[src/rtl/bram32_arbiter.sv]
// Shares one 32-bit block-RAM port between an instruction fetch bus and a data bus.
// Handles round-robin arbitration, sub-word write encoding and load-data alignment and extension.
module bram32_arbiter #(
  parameter int DEPTH      = 512,
  parameter int ADDR_WIDTH = $clog2(DEPTH),
  parameter int AW         = ADDR_WIDTH + 2
) (
  input  logic                  i_clk,
  input  logic                  i_rst,
  input  logic                  i_ibus_req,
  input  logic [AW-1:0]         i_ibus_addr,
  output logic                  o_ibus_gnt,
  output logic                  o_ibus_rvalid,
  output logic [31:0]           o_ibus_rdata,
  input  logic                  i_dbus_req,
  input  logic                  i_dbus_we,
  input  logic [AW-1:0]         i_dbus_addr,
  input  logic [1:0]            i_dbus_size,
  input  logic                  i_dbus_unsigned,
  input  logic [31:0]           i_dbus_wdata,
  output logic                  o_dbus_gnt,
  output logic                  o_dbus_rvalid,
  output logic [31:0]           o_dbus_rdata,
  output logic                  o_dbus_err,
  output logic [ADDR_WIDTH-1:0] o_mem_addr,
  output logic [31:0]           o_mem_wdata,
  output logic                  o_mem_we,
  output logic [2:0]            o_mem_wr_subaddr,
  input  logic [31:0]           i_mem_rdata
);

  typedef enum logic {PTR_IBUS, PTR_DBUS} ptr_e;

  ptr_e       last_q, last_d;
  logic       ibus_gnt, dbus_gnt;
  logic       dbus_legal;
  logic [2:0] dbus_code;

  logic       ivalid_q, dvalid_q;
  logic [1:0] off_q, size_q;
  logic       uns_q, we_q, err_q;

  logic       ivalid, dvalid;
  logic [7:0]  rd_byte;
  logic [15:0] rd_half;
  logic [31:0] rd_ext;

  // On a tie the port that was not granted last wins.
  always_comb begin
    ibus_gnt = 1'b0;
    dbus_gnt = 1'b0;
    if (!i_rst) begin
      if (i_ibus_req && i_dbus_req) begin
        if (last_q == PTR_IBUS) dbus_gnt = 1'b1;
        else                    ibus_gnt = 1'b1;
      end else begin
        ibus_gnt = i_ibus_req;
        dbus_gnt = i_dbus_req;
      end
    end
  end

  always_comb begin
    last_d = last_q;
    if (ibus_gnt)      last_d = PTR_IBUS;
    else if (dbus_gnt) last_d = PTR_DBUS;
  end

  always_comb begin
    dbus_legal = 1'b0;
    dbus_code  = 3'd0;
    case (i_dbus_size)
      2'd0: begin dbus_legal = 1'b1;                      dbus_code = {1'b1, i_dbus_addr[1:0]}; end
      2'd1: begin dbus_legal = ~i_dbus_addr[0];           dbus_code = {2'b01, i_dbus_addr[1]};  end
      2'd2: begin dbus_legal = (i_dbus_addr[1:0] == 2'd0); dbus_code = 3'd1;                     end
      default: begin dbus_legal = 1'b0;                   dbus_code = 3'd0;                     end
    endcase
  end

  assign o_ibus_gnt       = ibus_gnt;
  assign o_dbus_gnt       = dbus_gnt;
  assign o_mem_addr       = dbus_gnt ? i_dbus_addr[AW-1:2] : i_ibus_addr[AW-1:2];
  assign o_mem_wdata      = i_dbus_wdata;
  assign o_mem_we         = dbus_gnt & i_dbus_we & dbus_legal;
  assign o_mem_wr_subaddr = o_mem_we ? dbus_code : 3'd0;

  always_ff @(posedge i_clk) begin
    if (i_rst) begin
      last_q   <= PTR_IBUS;
      ivalid_q <= 1'b0;
      dvalid_q <= 1'b0;
      off_q    <= 2'd0;
      size_q   <= 2'd0;
      uns_q    <= 1'b0;
      we_q     <= 1'b0;
      err_q    <= 1'b0;
    end else begin
      last_q   <= last_d;
      ivalid_q <= ibus_gnt;
      dvalid_q <= dbus_gnt;
      if (dbus_gnt) begin
        off_q  <= i_dbus_addr[1:0];
        size_q <= i_dbus_size;
        uns_q  <= i_dbus_unsigned;
        we_q   <= i_dbus_we;
        err_q  <= ~dbus_legal;
      end
    end
  end

  // A reset landing in the response cycle suppresses the pending response.
  assign ivalid = ivalid_q & ~i_rst;
  assign dvalid = dvalid_q & ~i_rst;

  always_comb begin
    rd_byte = i_mem_rdata[{off_q, 3'b000} +: 8];
    rd_half = i_mem_rdata[{off_q[1], 4'b0000} +: 16];
    case (size_q)
      2'd0:    rd_ext = {{24{~uns_q & rd_byte[7]}}, rd_byte};
      2'd1:    rd_ext = {{16{~uns_q & rd_half[15]}}, rd_half};
      default: rd_ext = i_mem_rdata;
    endcase
  end

  assign o_ibus_rvalid = ivalid;
  assign o_ibus_rdata  = ivalid ? i_mem_rdata : 32'd0;
  assign o_dbus_rvalid = dvalid;
  assign o_dbus_err    = dvalid & err_q;
  assign o_dbus_rdata  = (dvalid && !we_q && !err_q) ? rd_ext : 32'd0;

endmodule
[config.mk]
export PLATFORM = asap7
export DESIGN_NAME = bram32_arbiter
export DESIGN_NICKNAME = d
export VERILOG_FILES = /design/src/rtl/bram32_arbiter.sv
export SDC_FILE = /design/constraint.sdc
export NUM_CORES = 1
export LEC_CHECK = 0
export BUFFER_PORTS_ARGS = -buffer_cell BUFx2_ASAP7_75t_R
export CORE_ASPECT_RATIO = 1.25
export CORE_MARGIN = 1.2
export CORE_UTILIZATION = 45
export CORNER = WC
export CTS_BUF_LIST = BUFx4_ASAP7_75t_R BUFx8_ASAP7_75t_R
export DETAILED_ROUTE_END_ITERATION = 10
export GPL_ROUTABILITY_DRIVEN = 0
export PLACE_DENSITY = 0.92
export SLEW_MARGIN = 20
export SYNTH_ARGS = -nofsm -noshare
export SYNTH_HDL_FRONTEND = slang
export SYNTH_SLANG_ARGS = --single-unit
export TNS_END_PERCENT = 50
[constraint.sdc]
# times in ps, capacitances in fF
create_clock -name i_clk -period 1205 [get_ports i_clk]
set_clock_uncertainty 5 [all_clocks]
set_input_delay 361.5 -clock i_clk [delete_from_list [all_inputs] [get_ports i_clk]]
set_output_delay 361.5 -clock i_clk [all_outputs]
set_load 1 [all_outputs]
==> run summary, run 1 <==
GLOBAL ROUTING
------------------------------------------------------------------------------------------
Global Route M2 Usage .......................................................        17.2%
Global routing M4 resource utilization ......................................        3.89%
Number of global-route vias before repair ...................................         2882
GR M3 Demand/Resource .......................................................        17.1%
Pin count of the biggest net entering global routing ........................           49
Congestion Overflow GR ......................................................            0
Total routing resource utilization after global routing .....................        8.55%
Global-route wire length before repair ......................................      1.32 mm
GRT Max-Usage Layer .........................................................           M2

CLOCK TREE
------------------------------------------------------------------------------------------
Cell at the root of the clock tree .......................................... BUFx4_ASAP7_75t_R
Hold-fix buffer count after cts .............................................            0
Number of buffers created by CTS ............................................            3
Clock latency of the later-clocked register in the worst-skew pair ..........        67 ps
Clock-pin slew of the registers on the worst-case setup and hold paths ......        22 ps
Clock tree buffer depth .....................................................            2
Clock net sink count ........................................................           10
Clock tree from TritonCTS ...................................................        built
Post-cts sizing count .......................................................            0
# H-tree levels .............................................................            1
Setup Fix Bufs, Post-CTS ....................................................            0

WORST SETUP PATH
------------------------------------------------------------------------------------------
Type of element launching the critical path ................................. primary input
Worst reg2reg path depth ....................................................            2
Critical path's slowest cell ................................................ INVx1_ASAP7_75t_R
Maximum fanout along the worst path .........................................           20
Data required time of the critical path .....................................       839 ps
Capturing element type of the critical path ................................. primary output
Critical path class .........................................................       in2out
Crit path DAT ...............................................................       712 ps
Worst stage delay on the critical path ......................................        96 ps
CP cell instances ........................................................... BUFx2 -> INVx1 -> OAI21x1 -> OR2x2 -> INVx1 -> AND3x1 -> OA21x2 -> BUFx2

TIMING
------------------------------------------------------------------------------------------
Total Negative Setup Slacks .................................................         0 ps
Final setup fails ...........................................................            0
Unrepaired setup endpoints after global routing .............................        false
Period utilisation layout ...................................................        89.5%
Period minus WS final .......................................................      1078 ps
Top achievable clock speed ..................................................      928 MHz
Final worst slack ...........................................................       127 ps
Final-report max-slew violation count .......................................            0
Relative slew slack .........................................................        29.7%
Slew at the pin with the worst max-slew slack ...............................       225 ps
Smallest hold slack .........................................................      94.1 ps
Hold violation total from the final report ..................................            0

DRT
------------------------------------------------------------------------------------------
First drt pass iteration count ..............................................            4
DRC marker count from the first detailed-route iteration ....................           74
Detail Route M3 WL ..........................................................       392 um
Post-DRT Antenna Nets .......................................................            0
Total wire length after detailed routing ....................................       864 um
Post-DR vias/cell ...........................................................         6.91
DRC Markers .................................................................            0
Routed via count ............................................................         3149
Routed wl M4 ................................................................       136 um
Mean routed wirelength per cell .............................................      1.89 um
Total routed wire length on the M2 layer ....................................       273 um

SYNTH
------------------------------------------------------------------------------------------
Net Count, Synth ............................................................          410
Main combinational cell family by area after synthesis ...................... compound AO/OA/AOI/OAI gates
Number of standard cells after synthesis ....................................          316
Fraction of the mapped netlist area in simple logic gates ...................        28.2%
Xor and xnor area share after synthesis .....................................           0%
Share of synthesized cell area in full adder, half adder and majority cells .           0%
Compound-gate portion of the synthesized area ...............................        40.8%
Synth unique cells ..........................................................           24
Synthesized area per cell ...................................................    0.100 um2
Cell Area, Synth ............................................................     31.7 um2
Synth warn ..................................................................            1
Number of storage elements in the synthesis netlist .........................           10
Sequential element share of the synthesized area ............................        9.19%

POWER
------------------------------------------------------------------------------------------
Post-layout power ...........................................................    0.0382 mW
Net Sw Frac .................................................................        33.3%
Worst voltage drop across the vdd grid ......................................       394 uV
Cell-internal power .........................................................    0.0249 mW
Switching Power .............................................................    0.0127 mW
Register share of total power ...............................................        24.0%
Clock network fraction of total power .......................................        21.4%
Leakage component of the power ..............................................       575 nW
Pwr dens ....................................................................   996 nW/um2
Gate power share ............................................................        54.6%

FINISH
------------------------------------------------------------------------------------------
Total inserted antenna cells ................................................            0
Post-synthesis to final-layout area growth ..................................        21.0%
Net count, final ............................................................          483
Proportion of layout cells with a drive suffix above 1 ......................        66.2%

OUTCOME
------------------------------------------------------------------------------------------
Status ......................................................................    completed

FLOORPLANNING
------------------------------------------------------------------------------------------
I/O pin total ...............................................................          208
Initial core utilization ....................................................        46.4%
DIE WIDTH ...................................................................      9.91 um
Overall die area ............................................................      117 um2
Row count ...................................................................           34
Area of the core ............................................................     68.4 um2
Die Y-Extent ................................................................      11.8 um

PLACE
------------------------------------------------------------------------------------------
Quantity of I/O buffers inserted on ports ...................................          141
HPWL Detailed ...............................................................       720 um
Post-placement worst setup slack ............................................       128 ps

MIN PATH
------------------------------------------------------------------------------------------
Hold Path Cell Cnt ..........................................................            2
Worst hold path class .......................................................      reg2reg

RUN
------------------------------------------------------------------------------------------
Max-cap violations ..........................................................            0

==> kinds of logic after synthesis <==
group / count (synthesis)
buffers and inverters: 90
AND/OR/NAND/NOR: 99
flip-flops: 10
AO/OA/AOI/OAI: 117
==> registers in the layout, summed over array words and instances, names as in the netlist <==
name	count
dvalid_q	1
ivalid_q	1
we_q	1
uns_q	1
off_q	2
last_q	1
err_q	1
size_q	2
==> Yosys cell counts <==
| master | n | share of area [%] |
|---|---|---|
| AND2x2_ASAP7_75t_R | 66 | 18 |
| INVx1_ASAP7_75t_R | 14 | 1.9 |
| OR2x2_ASAP7_75t_R | 1 | 0.28 |
| BUFx3_ASAP7_75t_R | 3 | 0.83 |
| AND4x1_ASAP7_75t_R | 11 | 3.5 |
| OA211x2_ASAP7_75t_R | 18 | 6.6 |
| NOR3x1_ASAP7_75t_R | 1 | 0.51 |
| AO221x1_ASAP7_75t_R | 9 | 4.1 |
| AO21x1_ASAP7_75t_R | 37 | 10 |
| AO32x1_ASAP7_75t_R | 7 | 2.6 |
| BUFx6f_ASAP7_75t_R | 10 | 4.6 |
| INVx2_ASAP7_75t_R | 1 | 0.18 |
| DFFHQNx1_ASAP7_75t_R | 10 | 9.2 |
| AND3x1_ASAP7_75t_R | 8 | 2.2 |
| BUFx2_ASAP7_75t_R | 62 | 14 |
| AO22x1_ASAP7_75t_R | 22 | 9.1 |
| NOR2x1_ASAP7_75t_R | 3 | 0.83 |
| OAI21x1_ASAP7_75t_R | 2 | 0.73 |
| OR3x1_ASAP7_75t_R | 4 | 1.1 |
| AO21x2_ASAP7_75t_R | 1 | 0.32 |
| AND2x4_ASAP7_75t_R | 1 | 0.46 |
| OA21x2_ASAP7_75t_R | 20 | 6.4 |
| AO211x2_ASAP7_75t_R | 1 | 0.73 |
| NAND2x1_ASAP7_75t_R | 4 | 1.1 |
==> power groups by stage <==
| stage | Combinational [mW] | Sequential, mW | Clock [mW] |
|---|---|---|---|
| CTS | 0.0209 | 0.00917 | 0.00829 |
| floorplan | 0.0173 | 0.00901 | 0 |
| global placement | 0.0205 | 0.00939 | 0 |
| detailed placement | 0.0208 | 0.00941 | 0 |
| finish | 0.0209 | 0.00918 | 0.00819 |
| global route | 0.0220 | 0.00923 | 0.00857 |
==> layout by cell type (no fill, tap or decap), types with 4 or more instances in the layout <==
| cell type | synthesis | routed |
|---|---|---|
| AO221x1_ASAP7_75t_R | 9 | 9 |
| DFFHQNx1_ASAP7_75t_R | 10 | 10 |
| AND4x1_ASAP7_75t_R | 11 | 11 |
| OR3x1_ASAP7_75t_R | 4 | 4 |
| OA21x2_ASAP7_75t_R | 20 | 20 |
| NAND2x1_ASAP7_75t_R | 4 | 4 |
| OA211x2_ASAP7_75t_R | 18 | 18 |
| AO21x1_ASAP7_75t_R | 37 | 37 |
| AO22x1_ASAP7_75t_R | 22 | 22 |
| BUFx2_ASAP7_75t_R | 62 | 143 |
| INVx1_ASAP7_75t_R | 14 | 13 |
| AND2x2_ASAP7_75t_R | 66 | 66 |
| AND3x1_ASAP7_75t_R | 8 | 8 |
| AO32x1_ASAP7_75t_R | 7 | 7 |
==> area by class of cell <==
class | instances | area (um2)
Clock buffer | 4 | 0.481
Fill cell | 383 | 30.0
Multi-Input combinational cell | 216 | 21.9
Tap cell | 68 | 1.98
Sequential cell | 10 | 2.92
Timing Repair Buffer | 143 | 10.4
Inverter | 15 | 0.685
==> final timing paths <==
check                         start                     end  slack [ps]
max                      i_ibus_req     o_mem_wr_subaddr[1]         127
min               we_q$_SDFFE_PP0P_       we_q$_SDFFE_PP0P_          94
max reg2reg  size_q[1]$_SDFFE_PP0P_  size_q[1]$_SDFFE_PP0P_         801
min reg2reg       we_q$_SDFFE_PP0P_       we_q$_SDFFE_PP0P_          94
==> metal layers <==
| metal | part of all wire, % | vias to the layer above |
|---|---|---|
| M2 | 32 | 1522 |
| M4 | 16 | 107 |
| M1 | - | 1226 |
| M7 | 0 | - |
| M3 | 45 | 276 |
| M5 | 6.8 | 18 |
| M6 | 0.23 | 0 |
==> per-stage QoR <==
step	area [um2]	utilization (%)	instances
final	38.4	56.1	456
after global routing	38.4	56.1	456
after CTS	38.4	56.1	456
after detailed placement	37.9	55.4	452
after global placement	37.9	55.4	452
after floorplan	31.7	-	316
==> critical path, delay by kind of cell <==
family | cells | cell delay, ps
AO/OA/AOI/OAI | 2 | 51
AND/OR/NAND/NOR | 2 | 127
buffers and inverters | 4 | 169
Note: power is estimated with default switching activity, not from simulation.
==> run 2: changes to the inputs <==
==> constraint.sdc (replaced) <==
# times in ps, capacitances in fF
create_clock -name i_clk -period 1205 [get_ports i_clk]
set_clock_uncertainty 5 [all_clocks]
set_input_delay 60.25 -clock i_clk [delete_from_list [all_inputs] [get_ports i_clk]]
set_output_delay 60.25 -clock i_clk [all_outputs]
set_load 1 [all_outputs]
==> run summary, run 2 (synthesized netlist as in run 1, its figures left out) <==
FLOORPLANNING
-------------------------------------------------------------------------------------
Row count ..............................................................           34
Overall die area .......................................................      117 um2
Area of the core .......................................................     68.4 um2
DIE WIDTH ..............................................................      9.91 um
Initial core utilization ...............................................        46.4%
I/O pin total ..........................................................          208
Die Y-Extent ...........................................................      11.8 um

CLOCK TREE
-------------------------------------------------------------------------------------
Hold-fix buffer count after cts ........................................            0
Clock latency of the later-clocked register in the worst-skew pair .....        67 ps
Clock-pin slew of the registers on the worst-case setup and hold paths .        22 ps
Clock tree from TritonCTS ..............................................        built
Clock tree buffer depth ................................................            2
Setup Fix Bufs, Post-CTS ...............................................            0
Cell at the root of the clock tree ..................................... BUFx4_ASAP7_75t_R
# H-tree levels ........................................................            1
Clock net sink count ...................................................           10
Number of buffers created by CTS .......................................            3
Post-cts sizing count ..................................................            0

POWER
-------------------------------------------------------------------------------------
Net Sw Frac ............................................................        33.3%
Post-layout power ......................................................    0.0383 mW
Register share of total power ..........................................        24.0%
Clock network fraction of total power ..................................        21.4%
Switching Power ........................................................    0.0128 mW
Worst voltage drop across the vdd grid .................................       335 uV
Pwr dens ...............................................................   997 nW/um2
Cell-internal power ....................................................    0.0249 mW
Gate power share .......................................................        54.6%
Leakage component of the power .........................................       575 nW

FINISH
-------------------------------------------------------------------------------------
Total inserted antenna cells ...........................................            0
Registers with the most flip-flops ..................................... off_q: 2 flops, size_q: 2 flops
Post-layout instance count excluding filler cells ......................          456
Commonest cells after routing, fill and taps aside ..................... BUFx2_ASAP7_75t_R (143), AND2x2_ASAP7_75t_R (66), AO21x1_ASAP7_75t_R (37)
Most common cell after layout, fill and taps aside ..................... BUFx2_ASAP7_75t_R
Proportion of layout cells with a drive suffix above 1 .................        66.2%
Net count, final .......................................................          483
Post-synthesis to final-layout area growth .............................        21.0%
Final Instance Area ....................................................     38.4 um2

DRT
-------------------------------------------------------------------------------------
First drt pass iteration count .........................................            4
Detail Route M3 WL .....................................................       385 um
Routed wl M4 ...........................................................       131 um
DRC Markers ............................................................            0
Routed via count .......................................................         3177
Post-DRT Antenna Nets ..................................................            0
Total routed wire length on the M2 layer ...............................       282 um
DRC marker count from the first detailed-route iteration ...............           65
Total wire length after detailed routing ...............................       866 um
Mean routed wirelength per cell ........................................      1.90 um
Post-DR vias/cell ......................................................         6.97

TIMING
-------------------------------------------------------------------------------------
Period minus WS final ..................................................       671 ps
Final setup fails ......................................................            0
Relative slew slack ....................................................        29.5%
Final-report max-slew violation count ..................................            0
Top achievable clock speed .............................................     1490 MHz
Unrepaired setup endpoints after global routing ........................        false
Total Negative Setup Slacks ............................................         0 ps
Slew at the pin with the worst max-slew slack ..........................       226 ps
Period utilisation layout ..............................................        55.7%
Hold violation total from the final report .............................            0

WORST SETUP PATH
-------------------------------------------------------------------------------------
Critical path class ....................................................      reg2out
Crit path DAT ..........................................................       606 ps
Maximum fanout along the worst path ....................................           26
CP cell instances ...................................................... INVx2 -> AO21x2 -> OA211x2 -> OA211x2 -> BUFx2
Capturing element type of the critical path ............................ primary output
Worst stage delay on the critical path .................................       151 ps
Type of element launching the critical path ............................     register
Worst-case register-to-register setup slack ............................       808 ps
Critical path's slowest cell ........................................... DFFHQNx1_ASAP7_75t_R
Cell with the most instances on the worst path ......................... OA211x2_ASAP7_75t_R
Data required time of the critical path ................................      1140 ps

GLOBAL ROUTING
-------------------------------------------------------------------------------------
Pin count of the biggest net entering global routing ...................           49
Global-route wire length before repair .................................      1.34 mm
Number of global-route vias before repair ..............................         2860
Congestion Overflow GR .................................................            0
Total routing resource utilization after global routing ................        8.60%

RUN
-------------------------------------------------------------------------------------
Max-cap violations .....................................................            0

MIN PATH
-------------------------------------------------------------------------------------
Worst hold path class ..................................................       in2reg

PLACE
-------------------------------------------------------------------------------------
Placed cell count ......................................................          452
Quantity of I/O buffers inserted on ports ..............................          141
Post-detailed-placement cell area ......................................     37.9 um2
HPWL Detailed ..........................................................       709 um

OUTCOME
-------------------------------------------------------------------------------------
Status .................................................................    completed

run 2: cell counts in the layout (fill, tap and decap cells not counted):
Identical to the previous run, type by type.
run 2: path summary, 6_finish.rpt:
| check | start | end | cells past startpoint |
|---|---|---|---|
| worst min register to register | we_q$_SDFFE_PP0P_ | we_q$_SDFFE_PP0P_ | 2 |
| worst max register to register | size_q[1]$_SDFFE_PP0P_ | size_q[1]$_SDFFE_PP0P_ | 2 |
| worst max-delay path | off_q[1]$_SDFFE_PP0P_ | o_dbus_rdata[16] | 5 |
| worst min-delay path | i_ibus_req | ivalid_q$_SDFF_PP0_ | 2 |
run 2: metal layers:
layer / GRT usage, % / vias up / share of wire [%]
M5: 3.13 / 18 / 7.5
M6: 0.542 / 0 / 0.23
M3: 16.8 / 271 / 44
M1: - / 1226 / -
M7: 0 / - / 0
M4: 4.20 / 103 / 15
M2: 17.6 / 1559 / 33
run 2: power groups by stage:
| stage | Clock (mW) | Combinational [mW] | Sequential, mW |
|---|---|---|---|
| CTS | 0.00833 | 0.0209 | 0.00917 |
| finish | 0.00819 | 0.0209 | 0.00919 |
| global route | 0.00863 | 0.0220 | 0.00924 |
| global placement | 0 | 0.0205 | 0.00939 |
| floorplan | 0 | 0.0173 | 0.00901 |
| detailed placement | 0 | 0.0208 | 0.00941 |
run 2: worst max-delay path: cells and delay by family, from the launching register on:
kind / cells / cell delay (ps)
compound gates: 3 / 246
flops: 1 / 151
buf+inv: 2 / 135
run 2: layout make-up:
type,instances,area [um2]
fillers,377,30.0
flip-flops and latches,10,2.92
repair buffers,143,10.4
well taps,68,1.98
inverters,15,0.685
clock buffers,4,0.481
multi-input cells,216,21.9
run 2: metrics by stage:
stage | setup WS, ps | hold WS (ps) | utilization, %
detailed placement | 617 | 92.3 | 55.4
finish | 534 | 18.9 | 56.1
floorplan | 767 | 59.1 | -
global placement | 625 | 92.3 | 55.4
CTS | 542 | 17.9 | 56.1
global route | 514 | 18.3 | 56.1
